### src/rtl/id_scoreboard_if.sv
// Handshake bundle between the ID stage and the load/MDU interlock scoreboard.
// The master drives the decoded-instruction fields; the slave (the scoreboard) returns the stall and issue status.
interface id_scoreboard_if #(
  parameter int REG_AW   = 5,
  parameter int NUM_REGS = 32
);
  logic                id_valid_i;
  logic                reg1_read_i;
  logic                reg2_read_i;
  logic [REG_AW-1:0]   reg1_addr_i;
  logic [REG_AW-1:0]   reg2_addr_i;
  logic                wreg_i;
  logic [REG_AW-1:0]   wd_i;
  logic                is_load_i;
  logic                is_mdu_i;
  logic                is_hilo_rd_i;
  logic                stall_i;
  logic                flush_i;
  logic                stall_req_o;
  logic                issue_o;
  logic                mdu_busy_o;
  logic [NUM_REGS-1:0] pending_o;

  modport master (
    output id_valid_i, reg1_read_i, reg2_read_i, reg1_addr_i, reg2_addr_i,
           wreg_i, wd_i, is_load_i, is_mdu_i, is_hilo_rd_i, stall_i, flush_i,
    input  stall_req_o, issue_o, mdu_busy_o, pending_o
  );

  modport slave (
    input  id_valid_i, reg1_read_i, reg2_read_i, reg1_addr_i, reg2_addr_i,
           wreg_i, wd_i, is_load_i, is_mdu_i, is_hilo_rd_i, stall_i, flush_i,
    output stall_req_o, issue_o, mdu_busy_o, pending_o
  );
endinterface

### src/rtl/id_scoreboard.sv
// Decode-stage interlock: per-register load countdowns plus an MDU busy countdown.
// Raises a stall request when the instruction in ID needs a result forwarding cannot yet supply.
module id_scoreboard #(
  parameter int REG_AW   = 5,
  parameter int NUM_REGS = 32,
  parameter int LOAD_LAT = 1,
  parameter int MDU_LAT  = 4
) (
  input  logic          clk,
  input  logic          rst,
  id_scoreboard_if.slave sb
);
  localparam int LD_W  = $clog2(LOAD_LAT + 1);
  localparam int MDU_W = $clog2(MDU_LAT + 1);

  logic [NUM_REGS-1:0] w_pend;
  logic [MDU_W-1:0]    r_mdu_cnt;
  logic                w_raw1;
  logic                w_raw2;
  logic                w_mduh;
  logic                w_live;
  logic                w_stall_req;
  logic                w_issue;
  logic                w_ld_set;
  logic                w_mdu_set;

  // Register 0 is never tracked, so reads of it can never raise a hazard.
  assign w_pend[0] = 1'b0;

  for (genvar g = 1; g < NUM_REGS; g++) begin : gen_ld
    logic [LD_W-1:0] r_cnt;

    always_ff @(posedge clk) begin
      if (rst) begin
        r_cnt <= '0;
      end else if (!sb.stall_i) begin
        if (w_ld_set && (sb.wd_i == REG_AW'(g)))
          r_cnt <= LD_W'(LOAD_LAT);
        else if (r_cnt != '0)
          r_cnt <= r_cnt - LD_W'(1);
      end
    end

    assign w_pend[g] = (r_cnt != '0);
  end

  always_ff @(posedge clk) begin
    if (rst) begin
      r_mdu_cnt <= '0;
    end else if (!sb.stall_i) begin
      if (w_mdu_set)
        r_mdu_cnt <= MDU_W'(MDU_LAT);
      else if (r_mdu_cnt != '0)
        r_mdu_cnt <= r_mdu_cnt - MDU_W'(1);
    end
  end

  assign w_raw1      = sb.reg1_read_i & w_pend[sb.reg1_addr_i];
  assign w_raw2      = sb.reg2_read_i & w_pend[sb.reg2_addr_i];
  assign w_mduh      = (sb.is_mdu_i | sb.is_hilo_rd_i) & (r_mdu_cnt != '0);
  assign w_live      = ~rst & sb.id_valid_i & ~sb.flush_i;
  assign w_stall_req = w_live & (w_raw1 | w_raw2 | w_mduh);
  assign w_issue     = w_live & ~sb.stall_i & ~w_stall_req;

  // Only issued instructions arm counters; a flushed or stalled load leaves no trace.
  assign w_ld_set  = w_issue & sb.is_load_i & sb.wreg_i & (sb.wd_i != '0);
  assign w_mdu_set = w_issue & sb.is_mdu_i;

  assign sb.stall_req_o = w_stall_req;
  assign sb.issue_o     = w_issue;
  assign sb.mdu_busy_o  = ~rst & (r_mdu_cnt != '0);
  assign sb.pending_o   = rst ? '0 : w_pend;
endmodule

### src/flat_wrapper.sv
// flat-port wrapper written by rule: the top's interface ports become plain ports
module id_scoreboard_flat 
#(
  parameter int REG_AW   = 5,
  parameter int NUM_REGS = 32,
  parameter int LOAD_LAT = 1,
  parameter int MDU_LAT  = 4
)
  (clk, rst, sb_id_valid_i, sb_reg1_read_i, sb_reg2_read_i, sb_reg1_addr_i, sb_reg2_addr_i, sb_wreg_i, sb_wd_i, sb_is_load_i, sb_is_mdu_i, sb_is_hilo_rd_i, sb_stall_i, sb_flush_i, sb_stall_req_o, sb_issue_o, sb_mdu_busy_o, sb_pending_o);
  id_scoreboard_if #(.REG_AW(REG_AW), .NUM_REGS(NUM_REGS)) sb_i ();
  input  logic clk;
  input  logic rst;
  input wire logic [$bits(sb_i.id_valid_i)-1:0] sb_id_valid_i;
  input wire logic [$bits(sb_i.reg1_read_i)-1:0] sb_reg1_read_i;
  input wire logic [$bits(sb_i.reg2_read_i)-1:0] sb_reg2_read_i;
  input wire logic [$bits(sb_i.reg1_addr_i)-1:0] sb_reg1_addr_i;
  input wire logic [$bits(sb_i.reg2_addr_i)-1:0] sb_reg2_addr_i;
  input wire logic [$bits(sb_i.wreg_i)-1:0] sb_wreg_i;
  input wire logic [$bits(sb_i.wd_i)-1:0] sb_wd_i;
  input wire logic [$bits(sb_i.is_load_i)-1:0] sb_is_load_i;
  input wire logic [$bits(sb_i.is_mdu_i)-1:0] sb_is_mdu_i;
  input wire logic [$bits(sb_i.is_hilo_rd_i)-1:0] sb_is_hilo_rd_i;
  input wire logic [$bits(sb_i.stall_i)-1:0] sb_stall_i;
  input wire logic [$bits(sb_i.flush_i)-1:0] sb_flush_i;
  output wire logic [$bits(sb_i.stall_req_o)-1:0] sb_stall_req_o;
  output wire logic [$bits(sb_i.issue_o)-1:0] sb_issue_o;
  output wire logic [$bits(sb_i.mdu_busy_o)-1:0] sb_mdu_busy_o;
  output wire logic [$bits(sb_i.pending_o)-1:0] sb_pending_o;
  assign sb_i.id_valid_i = sb_id_valid_i;
  assign sb_i.reg1_read_i = sb_reg1_read_i;
  assign sb_i.reg2_read_i = sb_reg2_read_i;
  assign sb_i.reg1_addr_i = sb_reg1_addr_i;
  assign sb_i.reg2_addr_i = sb_reg2_addr_i;
  assign sb_i.wreg_i = sb_wreg_i;
  assign sb_i.wd_i = sb_wd_i;
  assign sb_i.is_load_i = sb_is_load_i;
  assign sb_i.is_mdu_i = sb_is_mdu_i;
  assign sb_i.is_hilo_rd_i = sb_is_hilo_rd_i;
  assign sb_i.stall_i = sb_stall_i;
  assign sb_i.flush_i = sb_flush_i;
  assign sb_stall_req_o = sb_i.stall_req_o;
  assign sb_issue_o = sb_i.issue_o;
  assign sb_mdu_busy_o = sb_i.mdu_busy_o;
  assign sb_pending_o = sb_i.pending_o;
  id_scoreboard #(.REG_AW(REG_AW), .NUM_REGS(NUM_REGS), .LOAD_LAT(LOAD_LAT), .MDU_LAT(MDU_LAT)) u_core (.clk(clk), .rst(rst), .sb(sb_i));
endmodule
### config.mk
export PLATFORM = asap7
export DESIGN_NAME = id_scoreboard_flat
export DESIGN_NICKNAME = d
export VERILOG_FILES = /design/src/rtl/id_scoreboard_if.sv /design/src/rtl/id_scoreboard.sv /design/src/flat_wrapper.sv
export SDC_FILE = /design/constraint.sdc
export NUM_CORES = 1
export LEC_CHECK = 0
export BUFFER_PORTS_ARGS = -buffer_cell BUFx2_ASAP7_75t_R
export CORE_ASPECT_RATIO = 0.9
export CORE_MARGIN = 1.5
export CORE_UTILIZATION = 40
export CORNER = WC
export DETAILED_ROUTE_END_ITERATION = 10
export GPL_ROUTABILITY_DRIVEN = 0
export PLACE_DENSITY_LB_ADDON = 0.12
export SYNTH_ARGS = -nofsm -noshare
export SYNTH_HDL_FRONTEND = slang
export SYNTH_SLANG_ARGS = --single-unit
### constraint.sdc
# times in ps, capacitances in fF
create_clock -name clk -period 414 [get_ports clk]
set_input_delay 0 -clock clk [delete_from_list [all_inputs] [get_ports clk]]
set_output_delay 0 -clock clk [all_outputs]
set_load 0.5 [all_outputs]
==> results.md, run 1 <==
- Hold Path Origin: sb_is_mdu_i
- WL/cell: roughly 2 um
- Rel. slew slack: 0.3869
- R2R Path Start: u_core.gen_ld[11].r_cnt
- Vias per Instance: 6.626
- H-tree Lvls: 2
- Final hold vios: 0
- Post-DP HPWL: roughly 700 um
- Worst path max stage delay: about 97 ps
- Area contributors post-synth: DFFHQNx1, AO32x1, NOR2x1
- CP endpoint kind: output port
- Initial Util: 0.4079
- Min-Delay Endpoint: u_core.r_mdu_cnt[2]
- Num CTS Buffers: 5
- M3 wire length: approximately 450 um
- Worst Slack Setup Final: -93.44 ps
- Crit path cell chain: AND2x2 > AO21x1 > AO221x1 > OA21x2 > AO221x2 > BUFx3 > AND3x4 > AND2x4 > BUFx6f
- Antenna cells: 0
- Antenna Nets Post-Route: 0
- Asr flop ratio synth: 0
- Reg-to-Reg End: u_core.gen_ld[24].r_cnt
- Leakage Power: between 500 and 600 nW
- Max layer used: M5
- Die Ht: around 12 um
- Synthesized Nets: approximately 350
- CP max stage cell: DFFHQNx1
- Synthesis-to-layout area growth: 20.80%
- DR vias: a little over 3000
- # Max-Cap Violations: 0
- Clock slew at reported path FFs: between 40 and 50 ps
- Synth warn: 1
- Final Net Count: approximately 430
- I/O Buffers: slightly below 60
- GR Util All Layers: 0.07031
- Cells after Synth: 327
- Syn_area_per_cell: 0.1110 sq um
- Yosys top cell by area: DFFHQNx1
- Setup Skew: 7.061 ps
- Crit path kind: register to output port
- Core Area: 89.01 sq um
- CTS tree: done
- WP buf/inv: 2
- Worst hold margin: ~3.2 ps
- Drt first pass iters: 4
- Fin crit share: 1.226
- Sequential share of the synthesized area: 0.2731
- Failing checks: setup timing
- First-pass GRT wire length: 1.419 mm
- R2R setup slack: -85 ps
- Clock root buffer: BUFx2
- Routed wire length: 942 um
- Synth top cells by count: INVx1, NOR2x1, DFFHQNx1
- Reg area: 9.914 sq um
- Reg2reg path depth: 9
- Critical Path Start: u_core.gen_ld[27].r_cnt
- Clock latency on the worst-skew pair: 78 ps
- PD cells: 3592 nW/um^2
- Die extent in x: 13.04 um
- Routed wl M4: 77 um
- Endpoints failing setup: 34
- DRT M2 WL: between 300 and 400 um
- Multi-input gate area: around 20 sq um
- Max Clk Rate: 1971 MHz
- Slew @ Worst Pin: about 200 ps
- Synth Register Bits: 34
- Share of layout cells above drive strength 1: 0.4381
- Slew Limit Fails: 0
- Cells on Worst Hold Path: 4
- Crit path max-delay family: compound AO/OA/AOI/OAI gates
- Largest net degree at the start of global routing: 35
- Synthesized area: 36.30 sq um
- Clock sink count: 34
- Run status: finished with violations
- Post-route DRC: 0
- Drt initial violations: 111
- Clock Path Buffers: 2
- # rows: 33
- Top cell type's share of synthesized area: 0.2731
- CP startpoint kind: register
- Distinct cells, synth: 25
- RSZ-0062 raised after global routing: yes
- Cell with the most instances after synthesis: INVx1
- Vias in the first global route: 2789
- Top_reg_cell synth: DFFHQNx1
- Place WS: -34.18 ps
- Critical path arrival: a little over 500 ps
- Critical Path RT: between 400 and 500 ps
- VDD IR max: roughly 0.0011 V
- Final period demand of the worst path: 507.4 ps
- Die area: ~160 sq um
- Ports: 61
- Grt total ovfl: 0
- Fill count: approximately 540
- Crit-path max FO: 3
- Worst Hold Class: primary input to register
[what timing repair did]
item | 4_1_cts | 5_1_grt
pin swaps | 17 | 16
endpoints found under the hold margin | 2 | 0
gates cloned | 0 | 1
hold buffers | 3 | 0
setup buffers | 6 | 1
setup endpoints to repair | 34 | 34
gates resized for setup | 5 | 5
[per-layer routing]
layer,vias up,global-route usage
M7,-,0
M6,0,0
M5,0,0.02505
M4,47,0.01852
M3,185,0.1367
M2,1633,0.1616
M1,1249,-
[how the worst max path moves through the flow]
stage,endpoint,slack (ps),cells after the start
after global routing,sb_issue_o,-108,9
after global placement,u_core.gen_ld[17].r_cnt,-37,7
after CTS,sb_issue_o,-87,9
after detailed placement,u_core.gen_ld[17].r_cnt,-34,7
final,sb_issue_o,-93,9
after floorplan,u_core.gen_ld[17].r_cnt,-52,9
[metrics by stage]
stage               instances  total power [mW]  utilization  area [sq um]  TNS, ps
finish                    470            0.1575       0.4927         43.86    -2458
global route              470            0.1618       0.4927         43.86    -2761
CTS                       468            0.1570       0.4876         43.40    -2016
detailed placement        451            0.1100       0.4706         41.89    -1007
global placement          451            0.1100       0.4706         41.89    -1041
floorplan                 327            0.1020            -         36.44    -1293
[placed cells by master, fill, tap and decap left out]
master,Yosys,final
BUFx2,20,104
INVx1,52,52
NOR2x1,39,39
DFFHQNx1,34,34
AO32x1,31,31
NAND2x1,28,28
OA211x2,23,23
AND3x1,16,15
BUFx3,22,14
OA21x2,12,12
AND2x2,13,12
OAI21x1,6,6
AO21x1,6,6
OR3x1,6,6
BUFx6f,5,4
AO221x1,2,2
AOI21x1,2,2
AO221x2,2,2
AND5x2,2,2
AOI211x1,1,1
AOI221x1,1,1
AND3x4,0,1
AND2x4,0,1
OR5x1,1,1
AND4x1,1,1
TIELOx1,1,1
BUFx4f,0,1
BUFx10,0,1
AND5x1,0,1
[logic make-up (layout without fill, tap and decap cells)]
logic type             after synthesis  count (layout)  share of synthesized area
AND/OR/NAND/NOR                    106             107                     0.2679
buffers and inverters              100             176                     0.1831
AO/OA/AOI/OAI                       86              86                     0.2747
flip-flops                          34              34                     0.2731
other                                1               1                   0.001205
[worst reg2reg max path, stage by stage, from the launching register on]
cell and delay, ps:
DFFHQNx1 91, BUFx3 33, NAND2x1 12, OA211x2 52, OR3x1 50, AOI21x1 19
AO221x2 47, BUFx2 39, AND5x1 84, AO32x1 50
[registers in the layout, indices dropped and copies added (netlist names)]
| register | count |
|---|---|
| u_core.gen_ld.r_cnt | 31 |
| u_core.r_mdu_cnt | 3 |
[power breakdown]
| group | internal [mW] | switching [mW] | leakage, nW |
|---|---|---|---|
| combinational | 0.0147 | 0.0176 | 480 |
| clock | 0.0228 | 0.0258 | 11.8 |
| sequential | 0.0760 | 0.0000552 | 85.0 |
| total | 0.114 | 0.0434 | 577 |
[area by class of cell]
| type | instances | share of cell area |
|---|---|---|
| repair buffers | 116 | 0.2041 |
| tie cells | 1 | 0.0009973 |
| well taps | 66 | 0.04388 |
| flip-flops and latches | 34 | 0.2261 |
| multi-input cells | 193 | 0.4558 |
| clock buffers | 8 | 0.01729 |
| inverters | 52 | 0.05186 |
Note: power is estimated with default switching activity, not from simulation.
==> inputs of run 2 (changes only) <==
--- a/config.mk
+++ b/config.mk
@@ -8,11 +8,12 @@
 export BUFFER_PORTS_ARGS = -buffer_cell BUFx2_ASAP7_75t_R
 export CORE_ASPECT_RATIO = 0.9
 export CORE_MARGIN = 1.5
-export CORE_UTILIZATION = 40
+export CORE_UTILIZATION = 30
 export CORNER = WC
 export DETAILED_ROUTE_END_ITERATION = 10
 export GPL_ROUTABILITY_DRIVEN = 0
 export PLACE_DENSITY_LB_ADDON = 0.12
+export RECOVER_POWER = 100
 export SYNTH_ARGS = -nofsm -noshare
 export SYNTH_HDL_FRONTEND = slang
 export SYNTH_SLANG_ARGS = --single-unit
==> constraint.sdc (replaced) <==
# times in ps, capacitances in fF
create_clock -name clk -period 414 [get_ports clk]
set_input_delay 0 -clock clk [delete_from_list [all_inputs] [get_ports clk]]
set_output_delay 0 -clock clk [all_outputs]
set_load 5 [all_outputs]
==> run 2 against run 1 <==
  * Combinational power grew 3%
  * First-iteration DRC count fell by 9.9%
  * Wire length up 7.1%
  * The run still ends with setup timing unresolved
==> results.md, run 2 (synthesis gave the netlist of run 1 again) <==
- Run status: finished with violations
- Failing checks: setup timing
- Antenna cells: 0 (unchanged)
- PD cells: 3532 nW/um^2 (-1.7%)
- Worst path max stage delay: 84 ps (-13 ps)
- Reg area: 9.914 sq um (unchanged)
- CP startpoint kind: register
- Clock sink count: 34 (unchanged)
- # rows: 38 (+15%)
- Cells on Worst Hold Path: 4 (unchanged)
- Final hold vios: 0 (unchanged)
- I/O Buffers: 59 (unchanged)
- Post-DP HPWL: 746.2 um (+7.3%)
- Total power: 0.1558 mW (-1.1%)
- Reg2reg path depth: 8 (-1)
- Min-Delay Endpoint: u_core.r_mdu_cnt[2]
- Clock Path Buffers: 2 (unchanged)
- Worst Hold Class: primary input to register
- GR Util All Layers: 0.06044 (-0.009870)
- RSZ-0062 raised after global routing: yes
- Initial Util: 0.3062 (-0.1017)
- R2R setup slack: -72 ps (+13 ps)
- Endpoints failing setup: 34 (unchanged)
- Final Net Count: 429 (unchanged)
- Drt initial violations: 100 (-9.9%)
- Largest regs: u_core.gen_ld.r_cnt: 31 flops, u_core.r_mdu_cnt: 3 flops
- Grt total ovfl: 0 (unchanged)
- Setup Skew: 4.692 ps (-2.369 ps)
- Die area: 196.1 sq um (+25%)
- VDD IR max: 0.001043 V (-4.3%)
- Worst Slack Setup Final: -95.44 ps (-2.007 ps)
- Die extent in x: 14.60 um (+12%)
- H-tree Lvls: 2 (unchanged)
- # Max-Cap Violations: 0 (unchanged)
- WP buf/inv: 3 (+1)
- Crit path kind: register to output port
- Core Area: 118.6 sq um (+33%)
- WL/cell: 2.106 um (+5.1%)
- Ports: 61 (unchanged)
- Most frequent cells in the layout: BUFx2, INVx1, NOR2x1, DFFHQNx1, AO32x1
- CP endpoint kind: output port
- Slew @ Worst Pin: 199.7 ps (+3.518 ps)
- Fill count: 665 (+23%)
- Leakage Power: 574.0 nW (-0.49%)
- Largest net degree at the start of global routing: 35 (unchanged)
- Share of layout cells above drive strength 1: 0.4367 (-0.001394)
- Critical Path RT: 414 ps (about the same)
- Routed wire length: 1.009 mm (+7.1%)
- First-pass GRT wire length: 1.495 mm (+5.4%)
- Slew Limit Fails: 0 (unchanged)
- Largest Register: u_core.gen_ld.r_cnt
- Clock slew at reported path FFs: 32 ps (-17 ps)
- Multi-input gate area: 19.99 sq um (unchanged)
- Non-filler cells, final: 479 (+1.9%)
- Commonest non-fill, non-tap cell in the layout: BUFx2
- DR vias: 3223 (+3.5%)
- Num CTS Buffers: 5 (unchanged)
- Max Clk Rate: 1963 MHz (-0.39%)
- Clock root buffer: BUFx4
- Fin crit share: 1.231 (+0.004848)
- Reg-to-Reg End: u_core.gen_ld[17].r_cnt
- Rel. slew slack: 0.3759 (-0.01100)
- Drt first pass iters: 4 (unchanged)
- CTS tree: done
- Clock latency on the worst-skew pair: 79 ps (about the same)
- Hold Path Origin: sb_is_mdu_i
- Vias per Instance: 6.729 (+1.6%)
- Synthesis-to-layout area growth: 21.53%
- Vias in the first global route: 2986 (+7.1%)
- R2R Path Start: u_core.gen_ld[7].r_cnt
- Crit path cell chain: BUFx2 > NAND2x1 > OA21x2 > AO221x1 > OAI21x1 > AO221x2 > BUFx3 > AND3x4 > AND2x4 > BUFx6f
- Critical path arrival: 509 ps (+2 ps)
- Max reg flops: 31 (unchanged)
- Crit-path max FO: 2 (-1)
- Die Ht: 13.44 um (+12%)
- Crit path max-delay family: compound AO/OA/AOI/OAI gates
- CP max stage cell: DFFHQNx1
- Antenna Nets Post-Route: 0 (unchanged)
- Placed cell count: 463 (+2.7%)
- Post-route DRC: 0 (unchanged)
- Final period demand of the worst path: 509.4 ps (+2.007 ps)
==> run 2: worst max path at each step <==
stage,startpoint,end,slack [ps],cells after the start
after global routing,u_core.gen_ld[27].r_cnt,sb_issue_o,-111,9
after global placement,u_core.gen_ld[7].r_cnt,u_core.gen_ld[1].r_cnt,-55,7
after detailed placement,u_core.gen_ld[7].r_cnt,u_core.gen_ld[17].r_cnt,-53,7
after CTS,u_core.gen_ld[7].r_cnt,sb_issue_o,-98,9
final,u_core.gen_ld[14].r_cnt,sb_issue_o,-95,10
after floorplan,u_core.gen_ld[11].r_cnt,u_core.gen_ld[17].r_cnt,-52,9
==> run 2: per-stage QoR <==
step                      cell area [sq um]  TNS [ps]  hold slack, ps  worst slack (ps)    util
after floorplan                       36.44     -1293           36.53            -52.09       -
after global placement                42.47     -1736           63.18            -54.78  0.3582
after detailed placement              42.47     -1666           63.26            -53.16  0.3582
after CTS                             43.84     -2195           2.554            -97.88  0.3698
after global routing                  44.12     -2529           2.661            -110.8  0.3721
final                                 44.12     -2098           3.536            -95.44  0.3721
==> run 2: what timing repair did <==
| item | in CTS | in global routing |
|---|---|---|
| resized for setup | 5 | 4 |
| pin swaps | 12 | 15 |
| hold buffers | 3 | 0 |
| setup endpoints to repair | 34 | 34 |
| hold endpoints to repair | 2 | 0 |
| setup buffers | 5 | 0 |
| cloned | 0 | 1 |
==> run 2: layout make-up <==
| type | instances | share of cell area |
|---|---|---|
| multi-input cells | 193 | 0.4531 |
| flip-flops and latches | 34 | 0.2247 |
| repair buffers | 116 | 0.2046 |
| inverters | 52 | 0.05155 |
| well taps | 76 | 0.05023 |
| clock buffers | 7 | 0.01487 |
| tie cells | 1 | 0.0009914 |
==> run 2: tightest hold or removal path: cells and delay by family <==
kind | cells | cell delay, ps
buf+inv | 1 | 24
simple gates | 2 | 45
compound gates | 1 | 35
==> run 2: power by group <==
part | internal (mW) | leakage [nW] | switching, mW
registers | 0.0764 | 85.0 | 0.0000771
logic | 0.0152 | 479 | 0.0181
clock network | 0.0207 | 10.1 | 0.0247
total | 0.112 | 574 | 0.0429
==> run 2: per-layer routing <==
metal,vias up,routed length (um),track usage
M7,-,0,0
M6,0,0,0
M5,0,49,0.01915
M4,46,71,0.01698
M3,186,461,0.1175
M2,1743,426,0.1405
M1,1248,-,-
==> inputs of run 3 (changes only) <==
--- a/config.mk
+++ b/config.mk
@@ -6,7 +6,7 @@
 export NUM_CORES = 1
 export LEC_CHECK = 0
 export BUFFER_PORTS_ARGS = -buffer_cell BUFx2_ASAP7_75t_R
-export CORE_ASPECT_RATIO = 0.9
+export CORE_ASPECT_RATIO = 1.25
 export CORE_MARGIN = 1.5
 export CORE_UTILIZATION = 30
 export CORNER = WC
==> run 3 against run 2 <==
  * The run still ends with setup timing unresolved
  * Sequential power is essentially flat
  * Die area grew 0.17%
  * Clock-buffer cell count grew 1
  * Clock skew grew 0.57 ps
  * First-iteration DRC count shrank 46%
  * Sequential share of layout area shrank 0.62 points
  * Register-to-register slack lost 26 ps
  * Hold slack gained 2.3 ps
  * Worst setup slack lost 8.3 ps
  * Critical path type unchanged
  * Largest power group unchanged
==> results.md, run 3 (synthesis gave the netlist of run 1 again) <==
- Largest net degree at the start of global routing: 35 (unchanged)
- Initial Util: 0.3057 (-0.0004873)
- Vias in the first global route: 3010 (+0.80%)
- Clk pwr share: 0.321 (+0.029)
- Share of layout cells above drive strength 1: 0.4463 (+0.009617)
- Final hold vios: 0 (unchanged)
- Clock slew at reported path FFs: 31 ps (about the same)
- Setup Skew: 5.264 ps (+0.5720 ps)
- Post-DP HPWL: 790.1 um (+5.9%)
- Placed cell count: 478 (+3.2%)
- Die area: 196.4 sq um (+0.17%)
- Die extent in x: 12.84 um (-12%)
- Leakage Power: 590.2 nW (+2.8%)
- Clock root buffer: BUFx4
- WL/cell: 2.086 um (-0.97%)
- Endpoints failing setup: 33 (-2.9%)
- PD cells: 3627 nW/um^2 (+2.7%)
- Synthesis-to-layout area growth: 24.98%
- Run status: finished with violations
- Drt first pass iters: 3 (-1)
- Critical path arrival: 518 ps (+8 ps)
- Failing checks: setup timing
- CP startpoint kind: register
- Vias per Instance: 6.226 (-7.5%)
- Sw power: 0.04446 mW (+3.5%)
- Antenna cells: 0 (unchanged)
- Comb pwr share: 0.214 (-0.003)
- Largest regs: u_core.gen_ld.r_cnt: 31 flops, u_core.r_mdu_cnt: 3 flops
- Drt initial violations: 54 (-46%)
- I/O Buffers: 59 (unchanged)
- Clock Path Buffers: 2 (unchanged)
- Worst Slack Setup Final: -103.8 ps (-8.330 ps)
- Slew Limit Fails: 0 (unchanged)
- Net Sw Frac: 0.2702 (-0.005431)
- CTS tree: done
- Max Clk Rate: 1931 MHz (-1.6%)
- GR Util All Layers: 0.06425 (+0.003806)
- Num CTS Buffers: 5 (unchanged)
- Reg power frac: 0.465 (-0.026)
- Commonest non-fill, non-tap cell in the layout: BUFx2
- Non-filler cells, final: 500 (+4.4%)
- DR vias: 3113 (-3.4%)
- Routed wire length: 1.043 mm (+3.4%)
- Worst Hold Class: primary input to register
- RSZ-0062 raised after global routing: yes
- Cell-internal power: 0.1195 mW (+6.4%)
- Final Net Count: 435 (+1.4%)
- # rows: 45 (+18%)
- Ports: 61 (unchanged)
- Antenna Nets Post-Route: 0 (unchanged)
- Max reg flops: 31 (unchanged)
- Rel. slew slack: 0.3718 (-0.004118)
- Fin util: 0.3821 (+0.009965)
- Largest Register: u_core.gen_ld.r_cnt
- Core Area: 118.8 sq um (+0.16%)
- Fin crit share: 1.251 (+0.02012)
- Crit-path max FO: 3 (+1)
- Grt total ovfl: 0 (unchanged)
- Most frequent cells in the layout: BUFx2, INVx1, NOR2x1, DFFHQNx1, AO32x1
- Clock latency on the worst-skew pair: 80 ps (about the same)
- VDD IR max: 0.001303 V (+25%)
- Clock sink count: 34 (unchanged)
- Fill count: 689 (+3.6%)
- Post-route DRC: 0 (unchanged)
- Slew @ Worst Pin: 201.0 ps (+1.318 ps)
- First-pass GRT wire length: 1.572 mm (+5.2%)
- # Max-Cap Violations: 0 (unchanged)
- Crit path kind: register to output port
- Total power: 0.1646 mW (+5.6%)
- Critical Path RT: 414 ps (about the same)
- CP endpoint kind: output port
- Die Ht: 15.30 um (+14%)
- H-tree Lvls: 2 (unchanged)
- Final period demand of the worst path: 517.8 ps (+8.330 ps)
[run 3: power by group through the flow]
stage / sequential, mW / clock [mW] / combinational, mW
after floorplan: 0.0796 / 0 / 0.0230
after global placement: 0.0796 / 0 / 0.0325
after detailed placement: 0.0796 / 0 / 0.0324
after CTS: 0.0765 / 0.0543 / 0.0338
after global routing: 0.0765 / 0.0569 / 0.0371
final: 0.0766 / 0.0528 / 0.0351
[run 3: metrics by stage]
| stage | area (sq um) | worst slack (ps) | hold slack, ps | setup TNS, ps |
|---|---|---|---|---|
| 6_report | 45.37 | -103.8 | 5.879 | -2637 |
| 5_1_grt | 45.37 | -118.5 | 5.599 | -3020 |
| 4_1_cts | 44.61 | -104.6 | 3.249 | -2018 |
| 3_5_place_dp | 42.95 | -38.46 | 61.75 | -1128 |
| 3_3_place_gp | 42.95 | -36.77 | 60.58 | -1079 |
| 2_1_floorplan | 36.44 | -52.09 | 36.53 | -1293 |
[run 3: repair_timing]
action | CTS | global route
pin swaps | 18 | 11
cloned | 0 | 1
setup endpoints to repair | 34 | 34
setup buffers | 5 | 4
gates resized for setup | 7 | 6
hold buffers | 4 | 0
hold endpoints to repair | 2 | 0
[run 3: area by class of cell]
class	instances	area, sq um	area share
multi-input combinational	193	19.99	0.4406
sequential	34	9.914	0.2185
timing repair buffer	122	9.667	0.2130
tap	90	2.624	0.05784
inverter	52	2.274	0.05013
clock buffer	8	0.8602	0.01896
tie	1	0.04374	0.0009640
[run 3: worst paths after layout]
| check | start | endpoint | slack [ps] | cells after the start |
|---|---|---|---|---|
| max | u_core.gen_ld[27].r_cnt | sb_issue_o | -104 | 9 |
| min | sb_stall_i | u_core.r_mdu_cnt[0] | 6 | 5 |
| max reg2reg | u_core.gen_ld[27].r_cnt | u_core.gen_ld[3].r_cnt | -98 | 10 |
| min reg2reg | u_core.gen_ld[8].r_cnt | u_core.gen_ld[8].r_cnt | 103 | 2 |
[run 3: worst max-delay path: stages (launching register included)]
cell and delay, ps:
DFFHQNx1 92, AND2x2 42, AO21x1 34, AO221x1 44, OA21x2 37, AO221x2 59, BUFx3 33, AND3x1 31
AND2x2 36, BUFx6f 29
[run 3: layer usage]
metal | vias to the layer above | wire length (um) | global-route usage
M6 | 0 | 0 | 0
M2 | 1685 | 435 | 0.1423
M1 | 1261 | - | -
M7 | - | 0 | 0
M4 | 30 | 72 | 0.01942
M3 | 137 | 506 | 0.1310
M5 | 0 | 30 | 0.01739
